<file path="config.mk">
export PLATFORM = ihp-sg13g2
export DESIGN_NAME = ps2_keycode_fifo
export DESIGN_NICKNAME = d
export VERILOG_FILES = /design/src/rtl/ps2_pkg.sv /design/src/rtl/ps2_set2_to_ascii.sv /design/src/rtl/ps2_keycode_fifo.sv
export SDC_FILE = /design/constraint.sdc
export NUM_CORES = 1
export LEC_CHECK = 0
export BUFFER_PORTS_ARGS = -buffer_cell sg13g2_buf_2
export CAP_MARGIN = 40
export CORE_MARGIN = 35
export CORE_UTILIZATION = 55
export CTS_CLUSTER_DIAMETER = 100
export CTS_CLUSTER_SIZE = 8
export DETAILED_ROUTE_END_ITERATION = 8
export HOLD_SLACK_MARGIN = 0.05
export MAX_ROUTING_LAYER = Metal4
export PLACE_DENSITY = 0.82
export SYNTH_ARGS = -nofsm -noshare
export SYNTH_HDL_FRONTEND = slang
export SYNTH_SLANG_ARGS = --single-unit
export TNS_END_PERCENT = 50
</file>
<file path="constraint.sdc">
create_clock -name clk_cpu -period 1.7 [get_ports clk_cpu]
set_input_delay 0.17 -clock clk_cpu [delete_from_list [all_inputs] [get_ports clk_cpu]]
set_output_delay 0.17 -clock clk_cpu [all_outputs]
set_load 0.005 [all_outputs]
</file>
<file path="src/rtl/ps2_pkg.sv">
// Shared scancode, ASCII and prefix-state definitions for the PS/2 keycode path.
package ps2_pkg;

  // Set-2 prefix and modifier scancodes
  localparam logic [7:0] SC_BREAK  = 8'hF0;
  localparam logic [7:0] SC_EXT    = 8'hE0;
  localparam logic [7:0] SC_LSHIFT = 8'h12;
  localparam logic [7:0] SC_RSHIFT = 8'h59;
  localparam logic [7:0] SC_CAPS   = 8'h58;
  localparam logic [7:0] SC_ENTER  = 8'h5A;
  localparam logic [7:0] SC_BKSP   = 8'h66;

  // ASCII control characters
  localparam logic [7:0] ASCII_CR  = 8'h0D;
  localparam logic [7:0] ASCII_BS  = 8'h08;
  localparam logic [7:0] ASCII_TAB = 8'h09;
  localparam logic [7:0] ASCII_ESC = 8'h1B;

  // Prefix tracking: plain, after F0, after E0, after E0 F0
  typedef enum logic [1:0] {
    ST_IDLE    = 2'd0,
    ST_BRK     = 2'd1,
    ST_EXT     = 2'd2,
    ST_EXT_BRK = 2'd3
  } prefix_state_t;

endpackage

</file>
<file path="src/rtl/ps2_set2_to_ascii.sv">
// Combinational Set-2 make-code to ASCII translator (non-extended codes only).
module ps2_set2_to_ascii
  import ps2_pkg::*;
(
  input  logic [7:0] code,
  input  logic       shift,
  input  logic       caps,
  output logic [7:0] ascii,
  output logic       hit
);

  // Letters take upper case when exactly one of shift/caps is active
  function automatic logic [7:0] letter(input logic [7:0] lower, input logic up);
    return up ? (lower & 8'hDF) : lower;
  endfunction

  // Digits and punctuation follow shift alone
  function automatic logic [7:0] pick(input logic [7:0] lo, input logic [7:0] hi,
                                      input logic sh);
    return sh ? hi : lo;
  endfunction

  logic up;
  assign up = shift ^ caps;

  // Table lookup; unmapped codes leave hit low
  always_comb begin
    ascii = 8'h00;
    hit   = 1'b1;
    case (code)
      8'h1C: ascii = letter(8'h61, up);  // a
      8'h32: ascii = letter(8'h62, up);  // b
      8'h21: ascii = letter(8'h63, up);  // c
      8'h23: ascii = letter(8'h64, up);  // d
      8'h24: ascii = letter(8'h65, up);  // e
      8'h2B: ascii = letter(8'h66, up);  // f
      8'h34: ascii = letter(8'h67, up);  // g
      8'h33: ascii = letter(8'h68, up);  // h
      8'h43: ascii = letter(8'h69, up);  // i
      8'h3B: ascii = letter(8'h6A, up);  // j
      8'h42: ascii = letter(8'h6B, up);  // k
      8'h4B: ascii = letter(8'h6C, up);  // l
      8'h3A: ascii = letter(8'h6D, up);  // m
      8'h31: ascii = letter(8'h6E, up);  // n
      8'h44: ascii = letter(8'h6F, up);  // o
      8'h4D: ascii = letter(8'h70, up);  // p
      8'h15: ascii = letter(8'h71, up);  // q
      8'h2D: ascii = letter(8'h72, up);  // r
      8'h1B: ascii = letter(8'h73, up);  // s
      8'h2C: ascii = letter(8'h74, up);  // t
      8'h3C: ascii = letter(8'h75, up);  // u
      8'h2A: ascii = letter(8'h76, up);  // v
      8'h1D: ascii = letter(8'h77, up);  // w
      8'h22: ascii = letter(8'h78, up);  // x
      8'h35: ascii = letter(8'h79, up);  // y
      8'h1A: ascii = letter(8'h7A, up);  // z
      8'h16: ascii = pick(8'h31, 8'h21, shift);  // 1 !
      8'h1E: ascii = pick(8'h32, 8'h40, shift);  // 2 @
      8'h26: ascii = pick(8'h33, 8'h23, shift);  // 3 #
      8'h25: ascii = pick(8'h34, 8'h24, shift);  // 4 $
      8'h2E: ascii = pick(8'h35, 8'h25, shift);  // 5 %
      8'h36: ascii = pick(8'h36, 8'h5E, shift);  // 6 ^
      8'h3D: ascii = pick(8'h37, 8'h26, shift);  // 7 &
      8'h3E: ascii = pick(8'h38, 8'h2A, shift);  // 8 *
      8'h46: ascii = pick(8'h39, 8'h28, shift);  // 9 (
      8'h45: ascii = pick(8'h30, 8'h29, shift);  // 0 )
      8'h0E: ascii = pick(8'h60, 8'h7E, shift);  // ` ~
      8'h4E: ascii = pick(8'h2D, 8'h5F, shift);  // - _
      8'h55: ascii = pick(8'h3D, 8'h2B, shift);  // = +
      8'h54: ascii = pick(8'h5B, 8'h7B, shift);  // [ {
      8'h5B: ascii = pick(8'h5D, 8'h7D, shift);  // ] }
      8'h5D: ascii = pick(8'h5C, 8'h7C, shift);  // \ |
      8'h4C: ascii = pick(8'h3B, 8'h3A, shift);  // ; :
      8'h52: ascii = pick(8'h27, 8'h22, shift);  // ' "
      8'h41: ascii = pick(8'h2C, 8'h3C, shift);  // , <
      8'h49: ascii = pick(8'h2E, 8'h3E, shift);  // . >
      8'h4A: ascii = pick(8'h2F, 8'h3F, shift);  // / ?
      8'h29: ascii = 8'h20;
      SC_ENTER: ascii = ASCII_CR;
      SC_BKSP:  ascii = ASCII_BS;
      8'h0D: ascii = ASCII_TAB;
      8'h76: ascii = ASCII_ESC;
      default: hit = 1'b0;
    endcase
  end

endmodule

</file>
<file path="src/rtl/ps2_keycode_fifo.sv">
// Set-2 scancode decoder with modifier tracking feeding a first-word-fall-through ASCII FIFO.
module ps2_keycode_fifo
  import ps2_pkg::*;
#(
  parameter  int DEPTH = 16,
  localparam int AW    = $clog2(DEPTH)
) (
  input  logic          clk_cpu,
  input  logic          rst_n,
  input  logic [7:0]    scancode,
  input  logic          is_valid,
  input  logic          rd_en,
  output logic [7:0]    rd_data,
  output logic          empty,
  output logic          full,
  output logic [AW:0]   count,
  output logic          overflow,
  input  logic          ovf_clr,
  output logic          shift_active,
  output logic          caps_lock
);

  localparam logic [AW:0] FULL_CNT = (AW+1)'(DEPTH);

  prefix_state_t state_q, state_d;
  logic lshift_q, lshift_d, rshift_q, rshift_d;
  logic caps_q, caps_d, caps_held_q, caps_held_d;
  logic [AW-1:0] wr_ptr_q, wr_ptr_d, rd_ptr_q, rd_ptr_d;
  logic [AW:0]   count_q, count_d;
  logic          ovf_q, ovf_d;
  logic [7:0]    mem_q [DEPTH];

  logic       make_ev, ext_ev, brk_ev;
  logic [7:0] xl_ascii;
  logic       xl_hit;
  logic       push, do_push, do_pop;
  logic [7:0] push_data;

  ps2_set2_to_ascii u_xlate (
    .code  (scancode),
    .shift (lshift_q | rshift_q),
    .caps  (caps_q),
    .ascii (xl_ascii),
    .hit   (xl_hit)
  );

  // Classify the current byte against the prefix state
  always_comb begin
    make_ev = is_valid && (state_q == ST_IDLE) && (scancode != SC_BREAK) && (scancode != SC_EXT);
    ext_ev  = is_valid && (state_q == ST_EXT) && (scancode != SC_BREAK);
    brk_ev  = is_valid && (state_q == ST_BRK);
    push      = 1'b0;
    push_data = 8'h00;
    if (make_ev && xl_hit) begin
      push      = 1'b1;
      push_data = xl_ascii;
    end else if (ext_ev && scancode == SC_ENTER) begin
      push      = 1'b1;
      push_data = ASCII_CR;
    end
  end

  // Prefix FSM next state
  always_comb begin
    state_d = state_q;
    if (is_valid) begin
      case (state_q)
        ST_IDLE: begin
          if (scancode == SC_BREAK)    state_d = ST_BRK;
          else if (scancode == SC_EXT) state_d = ST_EXT;
        end
        ST_EXT:  state_d = (scancode == SC_BREAK) ? ST_EXT_BRK : ST_IDLE;
        default: state_d = ST_IDLE;
      endcase
    end
  end

  // Shift and Caps Lock tracking; caps_held suppresses typematic re-toggles
  always_comb begin
    lshift_d    = lshift_q;
    rshift_d    = rshift_q;
    caps_d      = caps_q;
    caps_held_d = caps_held_q;
    if (make_ev) begin
      if (scancode == SC_LSHIFT) lshift_d = 1'b1;
      if (scancode == SC_RSHIFT) rshift_d = 1'b1;
      if (scancode == SC_CAPS) begin
        if (!caps_held_q) caps_d = ~caps_q;
        caps_held_d = 1'b1;
      end
    end
    if (brk_ev) begin
      if (scancode == SC_LSHIFT) lshift_d = 1'b0;
      if (scancode == SC_RSHIFT) rshift_d = 1'b0;
      if (scancode == SC_CAPS)   caps_held_d = 1'b0;
    end
  end

  // FIFO pointer, count and sticky overflow update
  always_comb begin
    do_pop   = rd_en && (count_q != '0);
    do_push  = push && ((count_q != FULL_CNT) || do_pop);
    wr_ptr_d = do_push ? wr_ptr_q + AW'(1) : wr_ptr_q;
    rd_ptr_d = do_pop  ? rd_ptr_q + AW'(1) : rd_ptr_q;
    count_d  = count_q;
    if (do_push && !do_pop)      count_d = count_q + 1'b1;
    else if (!do_push && do_pop) count_d = count_q - 1'b1;
    ovf_d = ovf_q;
    if (push && !do_push) ovf_d = 1'b1;
    else if (ovf_clr)     ovf_d = 1'b0;
  end

  // Control state registers
  always_ff @(posedge clk_cpu or negedge rst_n) begin
    if (!rst_n) begin
      state_q     <= ST_IDLE;
      lshift_q    <= 1'b0;
      rshift_q    <= 1'b0;
      caps_q      <= 1'b0;
      caps_held_q <= 1'b0;
      wr_ptr_q    <= '0;
      rd_ptr_q    <= '0;
      count_q     <= '0;
      ovf_q       <= 1'b0;
    end else begin
      state_q     <= state_d;
      lshift_q    <= lshift_d;
      rshift_q    <= rshift_d;
      caps_q      <= caps_d;
      caps_held_q <= caps_held_d;
      wr_ptr_q    <= wr_ptr_d;
      rd_ptr_q    <= rd_ptr_d;
      count_q     <= count_d;
      ovf_q       <= ovf_d;
    end
  end

  // FIFO storage; contents are only observable through valid pointers
  always_ff @(posedge clk_cpu) begin
    if (do_push) mem_q[wr_ptr_q] <= push_data;
  end

  assign empty        = (count_q == '0);
  assign full         = (count_q == FULL_CNT);
  assign count        = count_q;
  assign overflow     = ovf_q;
  assign rd_data      = empty ? 8'h00 : mem_q[rd_ptr_q];
  assign shift_active = lshift_q | rshift_q;
  assign caps_lock    = caps_q;

endmodule

</file>
==> results of run 1 <==
metrics by stage:
step                cell area [um^2]  TNS, ps  utilization (%)
finish                         18100        0             72.5
global route                   18100    -12.5             72.5
floorplan                      15100        0                -
CTS                            17900        0             71.8
detailed placement             16200   -28640             65.2
global placement               16200   -25030             65.2
path summary, 6_finish.rpt:
check                                         from                       to  slack [ps]  cells past startpoint
setup / recovery           rd_ptr_q[1]$_DFFE_PN0P_               rd_data[2]          60                      5
hold / removal                               rd_en  rd_ptr_q[0]$_DFFE_PN0P_         100                      3
setup reg to reg            state_q[1]$_DFFE_PN0P_    mem_q[6][2]$_DFFE_PP_         140                      8
hold reg to reg               overflow$_DFFE_PN0P_     overflow$_DFFE_PN0P_         300                      2
max in group asynchronous                    rst_n     count[4]$_DFFE_PN0P_         970                      3
min in group asynchronous                    rst_n  wr_ptr_q[2]$_DFFE_PN0P_         410                      2
synthesized netlist by cell type, drive strengths merged, types with 6 or more instances:
master,count,share of area [%]
or2,8,0.51
dfrbpq,132,45
mux4,35,9.4
nand4,25,1.9
o21ai,28,1.8
nor2b,27,1.8
nor2,35,1.9
nand2b,18,1.2
a21o,8,0.71
and3,7,0.62
xnor2,10,1.0
a21oi,25,1.8
nor3,19,1.2
a221oi,8,0.81
nor4,11,0.92
nand2,32,1.6
a22oi,13,0.99
inv,10,0.38
and4,6,0.61
mux2,119,15
nand3,29,1.8
buf,84,6.9
and2,11,0.70
power by group through the flow:
stage	Combinational, uW	Clock, uW	Sequential [uW]
floorplan	1710	0	4610
global placement	1950	0	4740
detailed placement	1990	0	4750
CTS	2080	3960	4730
global route	2290	4130	4770
finish	2190	3980	4750
state kept, by name, indices dropped and copies added (netlist names):
| register | flops |
|---|---|
| rd_ptr_q | 4 |
| mem_q | 112 |
| wr_ptr_q | 4 |
| state_q | 2 |
| caps_lock | 1 |
| lshift_q | 1 |
| overflow | 1 |
| count | 5 |
| rshift_q | 1 |
| caps_held_q | 1 |
area by class of cell:
| class | count | area, um^2 |
|---|---|---|
| clock buffer | 49 | 1500 |
| clock inverter | 4 | 21.8 |
| inverter | 10 | 56.2 |
| timing repair buffer | 229 | 2360 |
| multi-input combinational | 483 | 6820 |
| fill | 972 | 6860 |
| sequential | 132 | 6470 |
| tie | 113 | 820 |
layout by cell type, fill, tap and decap left out, drive strengths merged, types with 10 or more instances in the layout:
cell	n
a22oi	13
nor3	19
mux2	119
nor4	11
nor2	35
buf	275
dfrbpq	132
o21ai	28
inv	14
nand3	29
tiehi	112
a21oi	25
nand2	32
nand4	25
nor2b	27
and2	11
xnor2	10
nand2b	18
mux4	35
logic make-up (layout without fill, tap and decap cells):
| logic type | Yosys count | count (layout) | synth area share (%) |
|---|---|---|---|
| AO/OA/AOI/OAI | 82 | 82 | 6.08 |
| XOR/XNOR | 14 | 14 | 1.43 |
| buffers and inverters | 94 | 292 | 7.27 |
| flip-flops | 132 | 132 | 45.4 |
| multiplexers | 154 | 154 | 24.5 |
| other | 2 | 113 | 0.102 |
| AND/OR/NAND/NOR | 233 | 233 | 15.3 |
per-layer routing:
layer | share of wire, % | routed length, um
Metal5 | 0 | 0
Metal4 | 8.2 | 2750
Metal3 | 40 | 13500
Metal2 | 52 | 17300
worst register-to-register path, delay by kind of cell, from the launching register on:
kind | cells | stage delay (ps)
compound gates | 1 | 170
simple gates | 3 | 510
flops | 1 | 190
buf+inv | 3 | 410
mux | 1 | 150
timing repair:
action | 4_1_cts | 5_1_grt
hold buffers | 3 | 0
setup buffers | 3 | 2
pin swaps | 0 | 5
hold endpoints to repair | 9 | 0
endpoints found under the setup margin | 8 | 113
resized for setup | 11 | 25
==> flow_metrics.env, run 1 <==
export IMPL_net_switching_share_of_the_total_power_pct=20.4
export IMPL_power_internal_uw=8690
export IMPL_leakage_uw=0.588
export IMPL_outcome="complete, but fails checks"
export IMPL_final_hold_worst_slack_ps=103
export IMPL_critical_path_top_delay_family="multiplexers"
export IMPL_cp_num_buf_inv=2
export IMPL_placed_cells=959
export IMPL_cts_htree_levels=5
export IMPL_worst_tran_pin_value_ps=416
export IMPL_grt_pass1_wl_mm=51.2
export IMPL_gp_routability_congestion=0.624
export IMPL_floorplan_die_width_um=231
export IMPL_layout_area_overhead_vs_synth_pct=26.7
export IMPL_ys_types=38
export IMPL_power_frac_seq_pct=43.5
export IMPL_path_cells="buf_1, mux4_1, mux4_1, nor2b_2, buf_2"
export IMPL_worst_path_most_repeated_cell="sg13g2_mux4_1"
export IMPL_startpoint_type="flop"
export IMPL_dpl_worst_slack_ps=-349
export IMPL_required_time_at_the_worst_slack_endpoint_ps=1530
export IMPL_finalCriticalPeriod_ps=1640
export IMPL_comb_power_share_pct=20.1
export IMPL_finalNonFillerCells=1020
export IMPL_final_nets=1031
export IMPL_die_height_um=231
export IMPL_cell_count_after_synthesis=711
export IMPL_grt_antenna_before_repair=0
export IMPL_p_switching_uw=2230
export IMPL_min_period_over_period_pct=96.6
export IMPL_insertion_delay_ps=370
export IMPL_slowest_delay_ps=260
export IMPL_power_density_mw_per_mm2=605
export IMPL_root_buffer="sg13g2_buf_8"
export IMPL_clk_pin_slew_ps=30
export IMPL_cell_rows=41
export IMPL_worst_path_max_fanout=8
export IMPL_synthesis_yosys_warnings=1
export IMPL_clkPwrFrac_pct=36.5
export IMPL_via_count=6934
export IMPL_antenna_cells=0
export IMPL_drt_wl_total_mm=33.6
export IMPL_critical_path_slowest_cell="sg13g2_dfrbpq_2"
export IMPL_grt_overflow_total=0
export IMPL_place_port_buffers=29
export IMPL_critical_path_arrival_ps=1470
export IMPL_grt_util_all_layers_pct=11.2
export IMPL_grt_use_metal4_pct=0.758
export IMPL_drt_first_iter_violations=515
export IMPL_max_clock_path_buffers=3
export IMPL_synthesis_area_per_instance_um2=20.1
export IMPL_cts_sinks=132
export IMPL_layout_setup_ws_ps=58.1
export IMPL_routed_via_density=6.80
export IMPL_initial_utilization_pct=57.2
export IMPL_clock_skew_ps=12.6
export IMPL_io_pin_count=31
export IMPL_antenna_violating_nets_post_route=0
export IMPL_grt_pass1_vias=6920
export IMPL_worst_slew_margin_rel_pct=83.4
export IMPL_num_tap_cells=0
export IMPL_layout_drive_gt1_share_pct=17.3
export IMPL_critical_path_endpoint_type="output pin"
export IMPL_cts_tree="done"
export IMPL_max_clock_freq_mhz=609
export IMPL_numCtsBuffers=49
export IMPL_synthesis_area_mm2=0.0143
export IMPL_ys_flop_type="sg13g2_dfrbpq_1"
export IMPL_worst_hold_path_type="input pin to flop"
export IMPL_fp_coreArea_mm2=0.0249
export IMPL_drv_slew=0
export IMPL_ir_drop_uv=5300
export IMPL_grt_busiest_layer="Metal2"
export IMPL_drv_fanout=1
export IMPL_final_setup_viol_count=0
export IMPL_grt_max_degree=17
export IMPL_wl_per_cell_um=32.9
export IMPL_cap_viol_max_count=0
export IMPL_setup_worst_path_class="flop to output pin"
export IMPL_report_final_hold_viol_count=0
export IMPL_p_total_uw=10900
export IMPL_global_route_usage_metal3_pct=11.8
export IMPL_dr_pass1_iters=5
export IMPL_dp_final_hpwl_mm=22.5
export IMPL_globalRoutemetal2Util_pct=21.0
export IMPL_die_area_mm2=0.0534
export IMPL_drc=0
export IMPL_violations="fanout limit"
export IMPL_number_of_synthesized_register_bits=132
export IMPL_part_of_the_yosys_area_used_for_sequential_elements_pct=45.4
Note: power is estimated with default switching activity, not from simulation.
==> inputs of run 2 (changes only) <==
--- a/config.mk
+++ b/config.mk
@@ -9,6 +9,7 @@
 export CAP_MARGIN = 40
 export CORE_MARGIN = 35
 export CORE_UTILIZATION = 55
+export CTS_BUF_LIST = sg13g2_buf_8
 export CTS_CLUSTER_DIAMETER = 100
 export CTS_CLUSTER_SIZE = 8
 export DETAILED_ROUTE_END_ITERATION = 8
==> run 2 against run 1 <==
The flow still finishes with violations (fanout limit); sequential cell count is the same; sequential power about the same; core utilization shrank 1.0 points; count of clock-buffer cells in the layout did not move; global-route usage down 0.57 points; first-iteration DRC count grew 1.4%; critical endpoint is now mem_q[12][0]$_DFFE_PP_.
==> flow_metrics.env, run 2 (synthesized netlist as in run 1, its figures left out) <==
export IMPL_outcome="complete, but fails checks"
export IMPL_violations="fanout limit"
export IMPL_place_port_buffers=29
export IMPL_grt_max_degree=17
export IMPL_grt_pass1_vias=6751
export IMPL_ff2ff_path_depth=9
export IMPL_top_library_cells_by_usage_in_the_layout_fill_and_taps_aside="sg13g2_buf_1, sg13g2_dfrbpq_1, sg13g2_mux2_1"
export IMPL_wl_metal4_mm=1.97
export IMPL_cts_sinks=132
export IMPL_cap_viol_max_count=0
export IMPL_final_hold_worst_slack_ps=119
export IMPL_finalCriticalPeriod_ps=1660
export IMPL_drt_first_iter_violations=522
export IMPL_setup_worst_path_class="input pin to flop"
export IMPL_dp_final_hpwl_mm=22.5
export IMPL_cts_htree_levels=5
export IMPL_layout_setup_ws_ps=40.1
export IMPL_worst_tran_pin_value_ps=412
export IMPL_drv_slew=0
export IMPL_layout_filler_cells=1037
export IMPL_critical_path_endpoint_type="flop"
export IMPL_die_area_mm2=0.0534
export IMPL_required_time_at_the_worst_slack_endpoint_ps=1880
export IMPL_min_period_over_period_pct=97.6
export IMPL_cts_tree="done"
export IMPL_layout_area_overhead_vs_synth_pct=24.9
export IMPL_wl_per_cell_um=31.3
export IMPL_final_setup_viol_count=0
export IMPL_gp_routability_congestion=0.624
export IMPL_antenna_cells=0
export IMPL_largest_register="mem_q"
export IMPL_maxUsedRoutingLayer="Metal4"
export IMPL_finalNonFillerCells=1030
export IMPL_worst_slew_margin_rel_pct=83.6
export IMPL_multi_input_area_mm2=0.00687
export IMPL_initial_utilization_pct=57.2
export IMPL_grt_pass1_wl_mm=49.0
export IMPL_clock_skew_ps=7.92
export IMPL_detail_route_wirelength_metal2_mm=16.9
export IMPL_cell_rows=41
export IMPL_metal3RoutedLength_mm=13.4
export IMPL_worst_hold_path_type="input pin to asynchronous set/reset pin"
export IMPL_worst_path_max_fanout=8
export IMPL_max_clock_path_buffers=3
export IMPL_num_tap_cells=0
export IMPL_drc=0
export IMPL_sequential_cell_area_mm2=0.00647
export IMPL_via_count=6830
export IMPL_leakage_uw=0.586
export IMPL_io_pin_count=31
export IMPL_flip_flop_count_of_the_largest_register_after_layout=112
export IMPL_grt_util_all_layers_pct=10.7
export IMPL_critical_path_arrival_ps=1840
export IMPL_placed_cells=959
export IMPL_critical_path_reg2reg_startpoint="lshift_q$_DFF_PN0_"
export IMPL_placedInstanceArea_mm2=0.0162
export IMPL_r2r_slack_ps=170
export IMPL_max_clock_freq_mhz=602
export IMPL_setup_tns_ps=0
export IMPL_insertion_delay_ps=300
export IMPL_numCtsBuffers=49
export IMPL_final_nets=1041
export IMPL_r2r_end="mem_q[14][4]$_DFFE_PP_"
export IMPL_grt_overflow_total=0
export IMPL_power_density_mw_per_mm2=564
export IMPL_antenna_violating_nets_post_route=0
export IMPL_grt_antenna_before_repair=0
export IMPL_dr_pass1_iters=4
export IMPL_drv_fanout=1
export IMPL_mostFrequentLayoutCell="sg13g2_buf_1"
export IMPL_clk_pin_slew_ps=30
export IMPL_dpl_worst_slack_ps=-349
export IMPL_startpoint_type="input pin"
export IMPL_root_buffer="sg13g2_buf_8"
export IMPL_drt_wl_total_mm=32.2
export IMPL_floorplan_die_width_um=231
export IMPL_worstSetupStartpoint="scancode[1]"
export IMPL_final_design_area_no_fill_mm2=0.0178
export IMPL_ir_drop_uv=7200
export IMPL_routed_via_density=6.63
export IMPL_die_height_um=231
export IMPL_fp_coreArea_mm2=0.0249
export IMPL_layout_drive_gt1_share_pct=18.0
export IMPL_report_final_hold_viol_count=0
==> run 2: area by class of cell <==
| class | instances | area share, % |
|---|---|---|
| clock buffers | 49 | 6.49 |
| multi-input cells | 483 | 38.6 |
| clock inverters | 4 | 0.122 |
| flip-flops and latches | 132 | 36.3 |
| inverters | 10 | 0.336 |
| repair buffers | 239 | 13.5 |
| tie cells | 113 | 4.61 |
==> run 2: worst max-delay path by stage <==
stage                                   endpoint  slack (ps)  cells past startpoint
after floorplan            mem_q[5][0]$_DFFE_PP_          30                     13
after global placement     mem_q[8][3]$_DFFE_PP_        -270                     14
after detailed placement  mem_q[14][4]$_DFFE_PP_        -350                     12
after CTS                             rd_data[1]          -9                      5
after global routing      mem_q[12][2]$_DFFE_PP_         -30                     13
final                     mem_q[12][0]$_DFFE_PP_          40                     12
==> run 2: where the power goes <==
part,switching (uW),internal (uW)
combinational,793,1350
clock,1050,2110
sequential,228,4510
total,2070,7970
==> run 2: metal layers <==
layer | vias to the layer above | GRT usage (%)
Metal1 | 3238 | -
Metal5 | - | -
Metal4 | 0 | 0.269
Metal3 | 351 | 11.6
Metal2 | 3241 | 19.9
==> run 2: through the flow <==
stage          utilization [%]  power (uW)
2_1_floorplan                -        6320
3_3_place_gp              65.2        6690
3_5_place_dp              65.2        6740
4_1_cts                   70.0        9920
5_1_grt                   71.4       10300
6_report                  71.4       10000
==> run 2: timing repair <==
action,CTS,global route
hold endpoints to repair,2,1
setup buffers,0,16
resized for setup,6,40
hold buffers,1,1
pin swaps,0,11
endpoints found under the setup margin,21,126
==> run 2: critical path, cell delays in order <==
cell,delay [ps]
sg13g2_buf_2,80
sg13g2_nand2b_2,170
sg13g2_buf_1,110
sg13g2_nor4_2,130
sg13g2_o21ai_1,120
sg13g2_and4_1,140
sg13g2_and4_1,110
sg13g2_o21ai_1,160
sg13g2_buf_4,170
sg13g2_nand4_1,190
sg13g2_buf_8,160
sg13g2_mux2_1,140
==> inputs of run 3 (changes only) <==
--- a/config.mk
+++ b/config.mk
@@ -14,7 +14,6 @@
 export CTS_CLUSTER_SIZE = 8
 export DETAILED_ROUTE_END_ITERATION = 8
 export HOLD_SLACK_MARGIN = 0.05
-export MAX_ROUTING_LAYER = Metal4
 export PLACE_DENSITY = 0.82
 export SYNTH_ARGS = -nofsm -noshare
 export SYNTH_HDL_FRONTEND = slang
==> run 3 against run 2 <==
The run still ends with fanout limit unresolved; clock skew fell by 0.64 ps; sequential share of layout area down 0.052 points; worst setup slack worse by 36 ps; core utilization increased by 0.10 points; sequential power is essentially flat; final cell count is 0.29% higher; count of clock-buffer cells in the layout stayed put; critical endpoint is now mem_q[14][3]$_DFFE_PP_; global-route usage fell by 3.0 points; largest cell class unchanged; first-iteration DRC count decreased by 6.1%; critical path depth rose by 1; via count grew 1.1%; register-to-register slack worse by 20 ps.
==> flow_metrics.env, run 3 (synthesized netlist as in run 1, its figures left out) <==
export IMPL_worst_hold_path_type="input pin to asynchronous set/reset pin"
export IMPL_numCtsBuffers=49
export IMPL_detail_route_wirelength_metal2_mm=16.7
export IMPL_fp_coreArea_mm2=0.0249
export IMPL_placed_cells=959
export IMPL_flip_flop_count_of_the_largest_register_after_layout=112
export IMPL_wl_per_cell_um=31.1
export IMPL_grt_antenna_before_repair=0
export IMPL_clock_skew_ps=7.27
export IMPL_wl_metal4_mm=2.15
export IMPL_cts_tree="done"
export IMPL_r2r_end="mem_q[10][4]$_DFFE_PP_"
export IMPL_num_tap_cells=0
export IMPL_insertion_delay_ps=300
export IMPL_gp_routability_congestion=0.498
export IMPL_initial_utilization_pct=57.2
export IMPL_final_setup_viol_count=0
export IMPL_drc=0
export IMPL_setup_tns_ps=0
export IMPL_io_pin_count=31
export IMPL_cell_rows=41
export IMPL_placedInstanceArea_mm2=0.0162
export IMPL_clk_pin_slew_ps=20
export IMPL_setup_worst_path_class="input pin to flop"
export IMPL_required_time_at_the_worst_slack_endpoint_ps=1880
export IMPL_cap_viol_max_count=0
export IMPL_place_port_buffers=29
export IMPL_dp_final_hpwl_mm=22.5
export IMPL_final_nets=1044
export IMPL_violations="fanout limit"
export IMPL_drv_fanout=1
export IMPL_startpoint_type="input pin"
export IMPL_finalNonFillerCells=1033
export IMPL_final_design_area_no_fill_mm2=0.0178
export IMPL_ir_drop_uv=6750
export IMPL_largest_register="mem_q"
export IMPL_metal3RoutedLength_mm=13.2
export IMPL_grt_pass1_wl_mm=48.7
export IMPL_ff2ff_path_depth=9
export IMPL_finalCriticalPeriod_ps=1700
export IMPL_top_library_cells_by_usage_in_the_layout_fill_and_taps_aside="sg13g2_buf_1, sg13g2_dfrbpq_1, sg13g2_mux2_1"
export IMPL_dpl_worst_slack_ps=-349
export IMPL_grt_pass1_vias=6760
export IMPL_max_clock_path_buffers=3
export IMPL_die_height_um=231
export IMPL_worst_tran_pin_value_ps=426
export IMPL_drt_wl_total_mm=32.1
export IMPL_p_total_uw=10000
export IMPL_layout_area_overhead_vs_synth_pct=25.1
export IMPL_cts_sinks=132
export IMPL_root_buffer="sg13g2_buf_8"
export IMPL_layout_setup_ws_ps=3.75
export IMPL_routed_via_density=6.69
export IMPL_leakage_uw=0.585
export IMPL_grt_max_degree=17
export IMPL_max_clock_freq_mhz=590
export IMPL_floorplan_die_width_um=231
export IMPL_drv_slew=0
export IMPL_die_area_mm2=0.0534
export IMPL_r2r_slack_ps=150
export IMPL_min_period_over_period_pct=99.8
export IMPL_mostFrequentLayoutCell="sg13g2_buf_1"
export IMPL_dr_pass1_iters=5
export IMPL_outcome="complete, but fails checks"
export IMPL_drt_first_iter_violations=490
export IMPL_cts_htree_levels=5
export IMPL_power_density_mw_per_mm2=563
export IMPL_report_final_hold_viol_count=0
export IMPL_critical_path_arrival_ps=1870
export IMPL_worst_slew_margin_rel_pct=83.0
export IMPL_grt_util_all_layers_pct=7.70
export IMPL_antenna_violating_nets_post_route=0
export IMPL_critical_path_endpoint_type="flop"
export IMPL_critical_path_reg2reg_startpoint="lshift_q$_DFF_PN0_"
export IMPL_via_count=6907
export IMPL_layout_drive_gt1_share_pct=17.8
export IMPL_grt_overflow_total=0
export IMPL_worst_path_max_fanout=8
export IMPL_antenna_cells=0
## run 3: cell types whose count changed in the layout (fill, tap and decap cells not counted), sizes merged
cell | before | now
buf | 286 | 289
## run 3: routing by layer
metal / global-route usage, % / vias to the layer above / part of all wire, %
Metal5: 0 / - / 0.27
Metal2: 19.8 / 3268 / 52
Metal4: 0.261 / 8 / 6.7
Metal3: 11.6 / 386 / 41
Metal1: - / 3245 / -
## run 3: critical path: stages
cell,delay [ps]
sg13g2_buf_2,80
sg13g2_buf_1,80
sg13g2_nor2_2,50
sg13g2_a221oi_1,270
sg13g2_or3_1,170
sg13g2_and4_1,190
sg13g2_buf_1,90
sg13g2_nand4_1,140
sg13g2_a22oi_1,160
sg13g2_buf_2,130
sg13g2_a21oi_2,70
sg13g2_buf_4,130
sg13g2_mux2_1,130
## run 3: worst max-delay path by stage
stage	from	end	slack, ps	cells past startpoint
2_1_floorplan	scancode[6]	mem_q[5][0]$_DFFE_PP_	30	13
3_3_place_gp	scancode[0]	mem_q[8][3]$_DFFE_PP_	-270	14
3_5_place_dp	scancode[6]	mem_q[14][4]$_DFFE_PP_	-350	12
4_1_cts	rd_ptr_q[1]$_DFFE_PN0P_	rd_data[1]	-9	5
5_1_grt	scancode[7]	mem_q[12][2]$_DFFE_PP_	-30	13
6_report	scancode[4]	mem_q[14][3]$_DFFE_PP_	4	13
## run 3: repair_timing
action                                 4_1_cts  5_1_grt
hold buffers                                 1        1
pin swaps                                    0       11
resized for setup                            6       40
gates cloned                                 0        0
endpoints found under the hold margin        2        1
setup endpoints to repair                   21      126
setup buffers                                0       19
## run 3: stage by stage
stage	hold WS (ps)	util, %
finish	124	71.5
detailed placement	298	65.2
global route	109	71.5
global placement	269	65.2
floorplan	261	-
CTS	51.6	70.0
## run 3: layout make-up
class / count / area [um^2]
multi-input cells: 483 / 6870
repair buffers: 242 / 2430
flip-flops and latches: 132 / 6470
clock inverters: 4 / 21.8
inverters: 10 / 59.9
fillers: 1034 / 7090
tie cells: 113 / 820
clock buffers: 49 / 1160
## run 3: report_power, final
group / switching [uW] / total [uW] / internal (uW)
clock network: 1040 / 3160 / 2110
registers: 229 / 4740 / 4510
logic: 798 / 2150 / 1350
